===== config.mk =====
export PLATFORM = asap7
export DESIGN_NAME = ch_bank_sequencer
export DESIGN_NICKNAME = d
export VERILOG_FILES = /design/src/rtl/ch_bank_sequencer.sv
export SDC_FILE = /design/constraint.sdc
export NUM_CORES = 1
export LEC_CHECK = 0
export ABC_AREA = 1
export BUFFER_PORTS_ARGS = -buffer_cell BUFx4_ASAP7_75t_R
export CAP_MARGIN = 10
export CORE_UTILIZATION = 30
export CORNER = TC
export CTS_CLUSTER_DIAMETER = 25
export DETAILED_ROUTE_END_ITERATION = 8
export GPL_ROUTABILITY_DRIVEN = 0
export PLACE_DENSITY_LB_ADDON = 0.05
export RECOVER_POWER = 50
export SYNTH_ARGS = -nofsm -noshare
export SYNTH_HDL_FRONTEND = slang
export SYNTH_SLANG_ARGS = --single-unit

===== constraint.sdc =====
# times in ps, capacitances in fF
create_clock -name clk -period 565 [get_ports clk]
set_input_delay 28.25 -clock clk [delete_from_list [all_inputs] [get_ports clk]]
set_output_delay 28.25 -clock clk [all_outputs]
set_load 2 [all_outputs]

===== src/rtl/ch_bank_sequencer.sv =====
// Arms fast sampling banks in mode-dependent groups, holds each group post_trig+1 cycles after a trigger, then advances.
// Latency: bank_en 2 edges after a start level is first sampled, POST 3 edges after trig_in; no backpressure, inputs never stall.
module ch_bank_sequencer #(
    parameter int POST_W    = 8,
    parameter int NUM_BANKS = 4
) (
    input  logic              clk,
    input  logic              rstn,
    input  logic              start1,
    input  logic              start2,
    input  logic              start4,
    input  logic              trig_in,
    input  logic              abort,
    input  logic [POST_W-1:0] post_trig,
    output logic [3:0]        bank_en,
    output logic              busy,
    output logic              done,
    output logic [1:0]        grp_idx,
    output logic [2:0]        ev_cnt
);

    generate
        if (NUM_BANKS != 4) begin : g_bad_banks
            $error("ch_bank_sequencer supports NUM_BANKS == 4 only");
        end
    endgenerate

    typedef enum logic [1:0] {
        ST_IDLE   = 2'd0,
        ST_SAMPLE = 2'd1,
        ST_POST   = 2'd2,
        ST_DONE   = 2'd3
    } state_t;

    typedef enum logic [1:0] {
        MODE1 = 2'd0,
        MODE2 = 2'd1,
        MODE4 = 2'd2
    } mode_t;

    state_t            state, state_nxt;
    mode_t             mode, mode_nxt;
    logic [1:0]        grp_nxt;
    logic [2:0]        ev_nxt;
    logic [POST_W-1:0] cnt, cnt_nxt;

    logic [2:0]        start_q;
    logic [2:0]        start_edge;
    logic              trig_s1, trig_s2, trig_s2_q;
    logic              trig_edge;

    function automatic logic [3:0] grp_mask(input mode_t m, input logic [1:0] g);
        logic [3:0] r;
        r = 4'b0000;
        case (m)
            MODE1:   r = 4'b0001 << g;
            MODE2:   r = (g == 2'd0) ? 4'b0011 : 4'b1100;
            MODE4:   r = 4'b1111;
            default: r = 4'b0000;
        endcase
        return r;
    endfunction

    function automatic logic [1:0] last_grp(input mode_t m);
        logic [1:0] r;
        r = 2'd0;
        case (m)
            MODE1:   r = 2'd3;
            MODE2:   r = 2'd1;
            default: r = 2'd0;
        endcase
        return r;
    endfunction

    // Start edges are registered so one sequence launches per rising edge regardless of pulse width.
    always_ff @(posedge clk or negedge rstn) begin
        if (!rstn) begin
            start_q    <= 3'b000;
            start_edge <= 3'b000;
        end else begin
            start_q    <= {start4, start2, start1};
            start_edge <= {start4, start2, start1} & ~start_q;
        end
    end

    always_ff @(posedge clk or negedge rstn) begin
        if (!rstn) begin
            trig_s1   <= 1'b0;
            trig_s2   <= 1'b0;
            trig_s2_q <= 1'b0;
        end else begin
            trig_s1   <= trig_in;
            trig_s2   <= trig_s1;
            trig_s2_q <= trig_s2;
        end
    end

    assign trig_edge = trig_s2 & ~trig_s2_q;

    always_ff @(posedge clk or negedge rstn) begin
        if (!rstn) begin
            state   <= ST_IDLE;
            mode    <= MODE1;
            grp_idx <= 2'd0;
            ev_cnt  <= 3'd0;
            cnt     <= '0;
        end else begin
            state   <= state_nxt;
            mode    <= mode_nxt;
            grp_idx <= grp_nxt;
            ev_cnt  <= ev_nxt;
            cnt     <= cnt_nxt;
        end
    end

    always_comb begin
        state_nxt = state;
        mode_nxt  = mode;
        grp_nxt   = grp_idx;
        ev_nxt    = ev_cnt;
        cnt_nxt   = cnt;
        if (abort) begin
            state_nxt = ST_IDLE;
        end else begin
            case (state)
                ST_IDLE: begin
                    if (|start_edge) begin
                        if (start_edge[2])      mode_nxt = MODE4;
                        else if (start_edge[1]) mode_nxt = MODE2;
                        else                    mode_nxt = MODE1;
                        grp_nxt   = 2'd0;
                        ev_nxt    = 3'd0;
                        state_nxt = ST_SAMPLE;
                    end
                end
                ST_SAMPLE: begin
                    if (trig_edge) begin
                        cnt_nxt   = post_trig;
                        ev_nxt    = ev_cnt + 3'd1;
                        state_nxt = ST_POST;
                    end
                end
                ST_POST: begin
                    // Triggers seen here are dropped; the next group needs a fresh edge.
                    if (cnt != '0) begin
                        cnt_nxt = cnt - 1'b1;
                    end else if (grp_idx == last_grp(mode)) begin
                        state_nxt = ST_DONE;
                    end else begin
                        grp_nxt   = grp_idx + 2'd1;
                        state_nxt = ST_SAMPLE;
                    end
                end
                ST_DONE: begin
                    state_nxt = ST_IDLE;
                end
                default: begin
                    state_nxt = ST_IDLE;
                end
            endcase
        end
    end

    // Mask decodes straight from registered group index, so freeze and next-arm share one edge.
    assign bank_en = ((state == ST_SAMPLE) || (state == ST_POST)) ? grp_mask(mode, grp_idx) : 4'b0000;
    assign busy    = (state != ST_IDLE);
    assign done    = (state == ST_DONE);

endmodule


==> summary by stage, run 1 <==
STA
The worst pin sits at a relative slew slack of 0.389. For the pin with the worst max-slew slack, the measured transition is 196 ps. Clock skew on the completed layout was measured at 6.19 ps.

In the final timing run, aggregate negative setup slack is 0 ps. Based on the critical path, the design can be clocked at up to 2.71 GHz. The final hold violation count is 0.

The clock period minus worst slack is 369 ps. Setup violations remaining at the end of the flow were counted as 0. Setup repair after global routing left no endpoint under its margin.

The number of pins with negative max-slew slack in the final report came to 0. Hold timing on the final database bottoms out at a slack of 7.93 ps. The share of the cycle needed by the critical path after routing is 0.653.

Power
The peak supply drop is 0.00172 V. The total power is 0.000284 W. Power spread over the standard cell area amounts to 9110 nW/µm².

The leakage power is 20.6 nW.

Floorplan
The count of pins on the block boundary is 26. In this run the horizontal extent of the chip is 11.1 µm. The area of the die is 124 µm². The number of core rows is 33.

From bottom edge to top edge, the die measures 11.1 µm. The area of the core is 80.8 µm². The initial core utilization is 0.308.

Critical path
The cell with the biggest individual delay on the critical path is DFFASRHQNx1. The biggest cell delay along the critical path is 94 ps. STA classifies the critical path startpoint as a flip-flop. At the worst endpoint, the arrival time is 341 ps. Counting cells, the worst reg-to-reg path comes to 7. The endpoint required time on the critical path is 537 ps. STA classifies the critical path endpoint as a primary output. The maximum fanout encountered on the critical timing path is 7. The critical path in this run is classified as reg -> out. The signal on the critical path passes through INVx3 > NOR2x1 > NOR2x1 > INVx1 > OA21x2 > OA21x2 > BUFx4.

Final layout
The post-layout net count is 265. The number of filler cells placed in the layout is 456. In the final layout, the share of cells above drive strength 1 is 0.285.

The number of antenna diodes is 0. The finished layout holds 315 standard cells, fillers aside. Leaving out fill and tap cells, the most frequent cells in the layout are INVx1, NAND2x1, DFFASRHQNx1, TIEHIx1, BUFx4. Relative to the synthesized area, the layout overhead comes to 25.1%.

Synthesis
By area, the combinational part of the netlist is dominated by simple AND/OR/NAND/NOR gates. Of the total synthesized cell area, the portion taken by full adders, half adders and majority gates is 0. The complex-gate fraction of the synthesized area is 0.226. The netlist uses 24 different library cells. The portion of the post-synthesis area used by sequential elements is 0.395. Of all flip-flops after synthesis, the portion carrying an async set or reset was 1.00.

The netlist area before placement is 24.9 µm². Of the total synthesized cell area, the portion taken by AND, OR, NAND and NOR gates is 0.260. For this run, the leading register cell type out of synthesis is DFFASRHQNx1. Synthesis produced a netlist whose cell count is 186. Of the total synthesized cell area, the portion taken by XOR and XNOR cells is 0.0322. For this run, the number of Yosys warnings is 1. The synthesized area divided by synthesized cell count is 0.134 µm². The post-synthesis register bit count is 26.

Global route
The number of global-route vias before repair was 1618. The pin count of the biggest net entering global routing is 27. The global-route wire length before repair is 725 µm.

The overall track demand over capacity in global routing is 0.0455. The global-route congestion overflow total is 0.

Placement
Including well taps, the total number of placed cells is 298. The final HPWL from detailed placement is 340 µm. The count of port buffers added during placement is 25.

Drt
In the detailed route, the total length drawn on M4 is 27 µm. The pre-antenna-repair detailed-routing pass consisted of 2 iterations. After detailed routing, the average wire length per cell comes to 1.34 µm. Once detail routing completed, the nets flagged for antenna violations numbered 0. After detailed routing, the total wire length is 423 µm. The wire length the detailed router placed on M2 is 180 µm. Across all layers, the routed design uses 1637 vias. The average vias per placed instance is 5.20.

The initial DRC count is 33. The total length of routed M3 wires is 201 µm. For this run, design rule violations remaining after detail routing come to 0.

Clock tree
The later-pin clock latency in the skew report is 53 ps. The clock tree from TritonCTS is done. The number of levels the H-tree was split into is 1. Clock-pin slew was measured on the worst setup and hold paths at 48 ps. The root buffer cell is BUFx2. In this run the deepest clock path goes through 2 buffers. Clock tree synthesis found a total of 26 sinks. The number of gates resized after CTS was 0. The total CTS buffers is 3.

Outcome
The run finished with clean final reports.

Hold path
In this run the worst hold path is classified as in -> reg. Along the worst hold path, the cell count comes to 3.

Run
The total of max-cap violations is 0.
==> synthesized netlist by cell type (2+ instances only) <==
cell,count,area share
XOR2x2,5,0.032
OA21x2,9,0.037
NAND2x2,2,0.012
AND3x1,2,0.0070
BUFx2,2,0.0058
AND2x2,9,0.032
DFFASRHQNx1,26,0.40
NOR2x1,17,0.060
NAND2x1,29,0.10
AO21x1,5,0.018
OAI21x1,23,0.11
OR3x1,3,0.011
NAND3x1,5,0.032
INVx1,29,0.051
AOI21x1,11,0.051
==> routing by layer <==
layer,track usage,vias to the layer above,share of wire
M1,-,682,-
M2,0.108,874,0.43
M3,0.0874,66,0.48
M4,0.0124,15,0.064
M5,0.0139,0,0.031
M6,0,0,0
M7,0,-,0
==> what timing repair did <==
item / 4_1_cts / 5_1_grt
hold buffers: 13 / 0
setup buffers: 0 / 0
endpoints found under the hold margin: 35 / 0
==> metrics by stage <==
step            util  worst slack [ps]  instance area [µm²]
2_1_floorplan      -               266                 26.0
3_3_place_gp   0.370               215                 29.9
3_5_place_dp   0.370               209                 29.9
4_1_cts        0.386               192                 31.2
5_1_grt        0.386               179                 31.2
6_report       0.386               196                 31.2
==> flip-flops by register name, indices dropped and copies added (netlist names) <==
signal and count:
start_edge 3, state 2, cnt 8, mode 2, start_q 3, trig_s2_q 1, grp_idx 2, ev_cnt 3
trig_s2 1, trig_s1 1
==> report_power, final <==
group | total [W] | leakage (nW) | switching, W | internal [W]
clock network | 0.0000236 | 0.281 | 0.0000173 | 0.00000632
registers | 0.0000875 | 4.28 | 0.0000211 | 0.0000665
logic | 0.000173 | 16.0 | 0.000100 | 0.0000731
==> path summary, 6_finish.rpt <==
check / from / endpoint / slack [ps]
max: state[1] / bank_en[1] / 196
min: trig_in / trig_s1 / 8
max reg2reg: state[0] / cnt[1] / 196
min reg2reg: trig_s1 / trig_s2 / 46
max in group asynchronous: rstn / cnt[4] / 512
min in group asynchronous: rstn / start_q[1] / 21
==> layout make-up <==
cell class | count | area [µm²] | share of cell area
Sequential cell | 26 | 9.86 | 0.316
Timing Repair Buffer | 38 | 3.50 | 0.112
Clock buffer | 3 | 0.219 | 0.00701
Inverter | 32 | 1.55 | 0.0496
Clock inverter | 1 | 0.0729 | 0.00234
Multi-Input combinational cell | 123 | 12.9 | 0.415
Tie cell | 26 | 1.14 | 0.0365
Tap cell | 66 | 1.92 | 0.0617
==> worst max-delay path: cells and delay by family, from the launching register on <==
kind | cells | cell delay [ps]
and+or+nand+nor | 2 | 85
buffers and inverters | 3 | 62
AOI/OAI and AO/OA | 2 | 45
DFF | 1 | 94
==> cell families (layout without fill, tap and decap cells) <==
| family | count (synthesis) | count (layout) |
|---|---|---|
| other cells | 1 | 26 |
| flops | 26 | 26 |
| xor+xnor | 5 | 5 |
| simple gates | 68 | 68 |
| buf+inv | 36 | 74 |
| compound gates | 50 | 50 |
Power figures use the tool's default switching activity.
==> inputs of run 2 (changes only) <==
==> constraint.sdc (replaced) <==
# times in ps, capacitances in fF
create_clock -name clk -period 325 [get_ports clk]
set_input_delay 16.25 -clock clk [delete_from_list [all_inputs] [get_ports clk]]
set_output_delay 16.25 -clock clk [all_outputs]
set_load 2 [all_outputs]
==> summary by stage, run 2 (synthesis gave the netlist of run 1 again) <==
Final layout
The most flop-heavy register was cnt (unchanged). The number of antenna diodes was 0 (unchanged). The ratio of cells with drive above 1 in the final layout is 0.342 (was 0.285). The area added between synthesis and finish was 31.8% (was 25.1%). The number of flip-flops in the largest register is 8 (unchanged). The final design area excluding fillers is 32.9 µm² (was 31.2 µm²). The final instance count without filler cells is 335 (was 315). The post-layout net count came to 285 (was 265). The final core area utilization is 0.407 (was 0.386).

Most used cells in the layout excluding fill and tap cells: INVx1, NAND2x1, BUFx2 (was INVx1, NAND2x1, DFFASRHQNx1, TIEHIx1, BUFx4).

STA
The share of the cycle needed by the critical path after routing is 0.970. The clock tree skew after final layout came to 5.46 ps (was 6.19 ps). The total negative slack for setup checks is 0 ps (unchanged).

Static timing analysis puts the maximum clock frequency at 3.17 GHz. The clock period minus worst slack is 315 ps. Unrepaired setup endpoints after global routing: false (unchanged).

The final-report setup violation count is 0 (unchanged). The final hold violation count is 0 (unchanged). The remaining max-slew budget at the tightest pin was 0.628 (was 0.389).

The number of pins with negative max-slew slack in the final report is 0 (unchanged). The worst-margin pin slew is 119 ps (was 196 ps).

Critical path
The startpoint kind of the worst setup timing path is a flip-flop (unchanged). The end point of the critical path is bank_en[1] (unchanged). The critical path class is reg -> out (unchanged). The worst setup path startpoint is state[0] (was state[1]). The worst reg2reg path endpoint is cnt[1] (unchanged). The kind of end point of the critical path is a primary output (unchanged). The setup slack of the worst register-to-register path is 43 ps (was 196 ps). The endpoint required time on the critical path came to 309 ps (was 537 ps). The beginning of the worst register-to-register path was state[0] (unchanged). The cell depth of the worst flop-to-flop path is 8 (was 7). The worst path arrival time is 299 ps (was 341 ps). The maximum fanout encountered on the critical timing path is 6 (was 7).

Placement
The final HPWL from detailed placement is 331 µm (was 340 µm). The number of placed instances with taps included came to 303 (was 298). The standard cell area after detailed placement is 30.4 µm² (was 29.9 µm²). The count of port buffers added during placement is 25 (unchanged).

Global route
The pin count of the biggest net entering global routing came to 27 (unchanged). The number of global-route vias before repair is 1660 (was 1618). The global-route wire length before repair is 744 µm (was 725 µm). The overall track demand over capacity in global routing came to 0.0464 (was 0.0455). The global-route congestion overflow total came to 0 (unchanged).

Outcome
Outcome: finished clean (unchanged).

Drt
The wire length the detailed router placed on M2 is 184 µm (was 180 µm). The final routed wire length divided by cell count is 1.29 µm (was 1.34 µm). The total number of vias is 1734 (was 1637). The total length of routed M3 wires is 206 µm (was 201 µm). The iteration count of the initial detailed-routing pass came to 2 (unchanged). The initial DRC count is 25 (was 33). The average vias per placed instance was 5.18 (was 5.20).

The total routed wirelength came to 431 µm (was 423 µm). The post-detailed-route count of antenna-violating nets is 0 (unchanged). The M4 wirelength from detailed routing is 24 µm (was 27 µm). The post-route DRC violation count came to 0 (unchanged).

Floorplan
The vertical extent of the die came to 11.1 µm (unchanged). The initial core utilization came to 0.308 (unchanged). The area of the die is 124 µm² (unchanged). The count of pins on the block boundary is 26 (unchanged). The number of core rows is 33 (unchanged).

The area of the core was 80.8 µm² (unchanged). The die extent in x is 11.1 µm (unchanged).

Run
The total of max-cap violations is 0 (unchanged).

Clock tree
The root buffer cell is BUFx2 (unchanged). The number of levels the H-tree was split into is 1 (unchanged). The largest buffer count on any clock path came to 2 (unchanged). The total CTS buffers is 3 (unchanged).

The register clock-pin slew on the reported worst setup and hold paths was 49 ps (was 48 ps). The later-pin clock latency in the skew report is 53 ps (about the same). The total clock sinks was 26 (unchanged). The clock tree from TritonCTS is done (unchanged).

Power
The total power was 0.000515 W (was 0.000284 W). The sequential fraction of design power is 0.286 (was 0.308). The design internal power is 0.000269 W (was 0.000146 W). The peak supply drop is 0.00290 V (was 0.00172 V). The clock share of power came to 0.081 (was 0.083).

The share of total power consumed by net switching is 0.478 (was 0.487). The combinational power share is 0.633 (was 0.609). The ratio of total power to cell area is 15700 nW/µm² (was 9110 nW/µm²).

The leakage power is 22.9 nW (was 20.6 nW). The net switching power figure is 0.000246 W (was 0.000138 W).

Hold path
The class of the most critical hold timing path is in -> reg (unchanged). The source of the worst hold timing path is post_trig[3] (was trig_in).
-- run 2: cell count changes in the layout (fill, tap and decap cells not counted), sizes merged --
cell,previous run,this run
BUF,41,61
-- run 2: cell type report --
type	instances	area (µm²)
clock buffers	3	0.219
inverters	32	1.55
tie cells	26	1.14
repair buffers	58	5.12
fillers	445	48.0
clock inverters	1	0.0729
flip-flops and latches	26	9.86
well taps	66	1.92
multi-input cells	123	13.0
-- run 2: repair_timing --
| action | 4_1_cts | 5_1_grt |
|---|---|---|
| endpoints found under the hold margin | 43 | 0 |
| pin swaps | 0 | 1 |
| hold buffers | 24 | 0 |
| gates resized for setup | 1 | 1 |
| setup endpoints to repair | 2 | 1 |
| setup buffers | 3 | 1 |
-- run 2: worst min-delay path by stage --
stage                     to  cells after the start
finish                cnt[3]                      4
global route        state[1]                      4
CTS                   cnt[3]                      4
detailed placement   trig_s1                      1
global placement     trig_s1                      1
floorplan             cnt[0]                      0
-- run 2: worst max-delay path: stages (launching register included) --
cell	delay [ps]
DFFASRHQNx1	89
NOR2x1	24
BUFx4f	29
NOR2x2	17
INVx1	16
OA21x2	23
OA21x2	21
BUFx4	24
-- run 2: through the flow --
stage | hold WS, ps | worst slack [ps]
floorplan | -4.91 | 25.8
global placement | 28.8 | 42.9
detailed placement | 28.8 | 38.5
CTS | 1.33 | 1.58
global route | 1.30 | 0.0357
finish | 3.91 | 9.76
-- run 2: routing by layer --
layer | vias to the layer above | GRT usage | part of all wire
M5 | 0 | 0.0146 | 0.037
M4 | 17 | 0.0150 | 0.056
M7 | - | 0 | 0
M3 | 51 | 0.0912 | 0.48
M2 | 944 | 0.105 | 0.43
M6 | 0 | 0 | 0
M1 | 722 | - | -
-- run 2: power groups by stage --
stage | Sequential [W] | Combinational [W] | Clock, W
3_3_place_gp | 0.000154 | 0.000313 | 0
5_1_grt | 0.000150 | 0.000345 | 0.0000464
3_5_place_dp | 0.000154 | 0.000311 | 0
2_1_floorplan | 0.000147 | 0.000264 | 0
4_1_cts | 0.000148 | 0.000327 | 0.0000440
6_report | 0.000147 | 0.000326 | 0.0000417
==> inputs of run 3 (changes only) <==
--- a/config.mk
+++ b/config.mk
@@ -8,7 +8,7 @@
 export ABC_AREA = 1
 export BUFFER_PORTS_ARGS = -buffer_cell BUFx4_ASAP7_75t_R
 export CAP_MARGIN = 10
-export CORE_UTILIZATION = 30
+export CORE_UTILIZATION = 40
 export CORNER = TC
 export CTS_CLUSTER_DIAMETER = 25
 export DETAILED_ROUTE_END_ITERATION = 8
==> summary by stage, run 3 (synthesis gave the netlist of run 1 again) <==
Outcome
Outcome: finished clean (unchanged).

Final layout
The most flop-heavy register was cnt (unchanged). The number of flip-flops in the largest register is 8 (unchanged). Most used cells in the layout excluding fill and tap cells: INVx1, NAND2x1, DFFASRHQNx1, TIEHIx1, BUFx4 (was INVx1, NAND2x1, BUFx2). The number of antenna diodes is 0 (unchanged). The area added between synthesis and finish came to 29.3% (was 31.8%). The post-layout net count was 281 (was 285). The ratio of cells with drive above 1 in the final layout is 0.332 (was 0.342).

STA
The maximum operating frequency is 3.22 GHz (was 3.17 GHz). The total negative slack for setup checks is 0 ps (unchanged). The share of the cycle needed by the critical path after routing is 0.956 (was 0.970).

Unrepaired setup endpoints after global routing: false (unchanged). The final-report setup violation count is 0 (unchanged). The final hold violation count is 0 (unchanged). The final hold slack was 1.86 ps (was 3.91 ps). The number of pins with negative max-slew slack in the final report came to 0 (unchanged). The worst-margin pin slew came to 116 ps (was 119 ps).

The clock tree skew after final layout is 5.85 ps (was 5.46 ps). The remaining max-slew budget at the tightest pin is 0.637 (was 0.628). The clock period minus worst slack is 311 ps (was 315 ps).

Hold path
The hold-critical path endpoint is cnt[2] (was cnt[3]). The source of the worst hold timing path is post_trig[2] (was post_trig[3]). The instance count along the most critical hold path is 4 (unchanged). The class of the most critical hold timing path is in -> reg (unchanged).

Drt
The initial DRC count is 10 (was 25). The iteration count of the initial detailed-routing pass was 2 (unchanged). The total length of routed M3 wires came to 212 µm (was 206 µm). The M4 wirelength from detailed routing is 20 µm (was 24 µm).

The final routed wire length divided by cell count was 1.32 µm (was 1.29 µm). The total number of vias was 1749 (was 1734). The wire length the detailed router placed on M2 is 176 µm (was 184 µm).

The average vias per placed instance was 5.45 (was 5.18). The post-route DRC violation count is 0 (unchanged). The total routed wirelength was 425 µm (was 431 µm).

The post-detailed-route count of antenna-violating nets is 0 (unchanged).

Floorplan
The die extent in x is 9.89 µm (was 11.1 µm). The initial core utilization is 0.421 (was 0.308). The count of pins on the block boundary is 26 (unchanged). The area of the core is 59.2 µm² (was 80.8 µm²). The area of the die is 97.9 µm² (was 124 µm²).

The vertical extent of the die was 9.89 µm (was 11.1 µm). The number of core rows came to 28 (was 33).

Run
The total of max-cap violations is 0 (unchanged).

Global route
The pin count of the biggest net entering global routing came to 27 (unchanged). The number of global-route vias before repair is 1749 (was 1660). The global-route congestion overflow total is 0 (unchanged). The global-route wire length before repair is 746 µm (was 744 µm).

The overall track demand over capacity in global routing is 0.0576 (was 0.0464).

Critical path
The startpoint kind of the worst setup timing path is a flip-flop (unchanged). The worst reg2reg path endpoint is cnt[2] (was cnt[1]). The worst path arrival time is 295 ps (was 299 ps). The kind of end point of the critical path is a primary output (unchanged).

The biggest cell delay along the critical path came to 74 ps (was 89 ps). The endpoint required time on the critical path is 309 ps (about the same). The setup slack of the worst register-to-register path is 40 ps (was 43 ps). The maximum fanout encountered on the critical timing path is 5 (was 6). The beginning of the worst register-to-register path is state[0] (unchanged). The critical path class is reg -> out (unchanged). The cell depth of the worst flop-to-flop path was 9 (was 8). The cell with the biggest individual delay on the critical path was DFFASRHQNx1 (unchanged). Cell chain of the critical path: BUFx3 > INVx4 > NOR2x2 > NOR2x2 > INVx1 > OA21x2 > OA21x2 > BUFx4 (was NOR2x1 > BUFx4f > NOR2x2 > INVx1 > OA21x2 > OA21x2 > BUFx4).

Clock tree
The largest buffer count on any clock path is 2 (unchanged). The total clock sinks is 26 (unchanged). The register clock-pin slew on the reported worst setup and hold paths is 48 ps (was 49 ps).

The number of levels the H-tree was split into is 1 (unchanged). The total CTS buffers is 3 (unchanged). The later-pin clock latency in the skew report came to 52 ps (was 53 ps).

The root buffer cell is BUFx2 (unchanged). The clock tree from TritonCTS is done (unchanged).

Power
The peak supply drop is 0.00336 V (was 0.00290 V). The ratio of total power to cell area is 15900 nW/µm² (was 15700 nW/µm²). The clock share of power is 0.081 (about the same). The design internal power is 0.000266 W (was 0.000269 W). The leakage power is 22.4 nW (was 22.9 nW). The combinational power share came to 0.630 (was 0.633). The net switching power figure was 0.000246 W (about the same). The share of total power consumed by net switching came to 0.481 (was 0.478). The sequential fraction of design power was 0.289 (was 0.286).

Placement
The count of port buffers added during placement is 25 (unchanged). The final HPWL from detailed placement is 333 µm (was 331 µm).
[run 3: changes by cell type in the layout (fill, tap and decap cells not counted), sizes merged]
cell	delta
BUF	-4
[run 3: metal layers]
metal  vias up  GRT usage  share of wire
M5           0     0.0177          0.038
M4          16     0.0145          0.047
M7           -          0              0
M2         962      0.133           0.41
M3          57      0.116           0.50
M6           0          0              0
M1         714          -              -
[run 3: critical path, delay by kind of cell (launching register included)]
kind	cells	cell delay (ps)
buf+inv	4	77
flops	1	74
simple gates	2	47
compound gates	2	44
[run 3: power groups by stage]
| stage | clock [W] | combinational (W) | sequential, W |
|---|---|---|---|
| global placement | 0 | 0.000303 | 0.000155 |
| CTS | 0.0000423 | 0.000323 | 0.000149 |
| floorplan | 0 | 0.000264 | 0.000147 |
| detailed placement | 0 | 0.000307 | 0.000156 |
| global route | 0.0000443 | 0.000341 | 0.000151 |
| finish | 0.0000414 | 0.000323 | 0.000148 |
[run 3: worst max path at each step]
| stage | from | endpoint | slack [ps] |
|---|---|---|---|
| finish | state[0] | bank_en[1] | 14 |
| global route | state[0] | bank_en[1] | 0.6 |
| floorplan | state[0] | cnt[6] | 26 |
| detailed placement | state[0] | cnt[3] | 38 |
| global placement | state[0] | cnt[0] | 46 |
| CTS | state[0] | bank_en[1] | 6 |
[run 3: per-stage QoR]
stage | std cells | area, µm² | util | power, W | worst slack, ps
floorplan | 211 | 26.0 | - | 0.000411 | 25.8
global placement | 292 | 30.0 | 0.507 | 0.000458 | 45.9
detailed placement | 292 | 30.0 | 0.507 | 0.000463 | 38.4
CTS | 321 | 32.2 | 0.544 | 0.000514 | 5.70
global route | 321 | 32.2 | 0.545 | 0.000536 | 0.552
finish | 321 | 32.2 | 0.545 | 0.000512 | 14.2
[run 3: repair_timing]
action | in CTS | in global routing
setup endpoints to repair | 2 | 1
pin swaps | 0 | 0
hold endpoints to repair | 40 | 0
setup buffers | 4 | 0
hold buffers | 21 | 0
resized for setup | 0 | 1
[run 3: cell type report]
type	instances	area, µm²
Inverter	32	1.55
Clock inverter	1	0.0729
Tap cell	56	1.63
Sequential cell	26	9.86
Multi-Input combinational cell	123	13.0
Tie cell	26	1.14
Clock buffer	3	0.219
Fill cell	318	27.0
Timing Repair Buffer	54	4.78
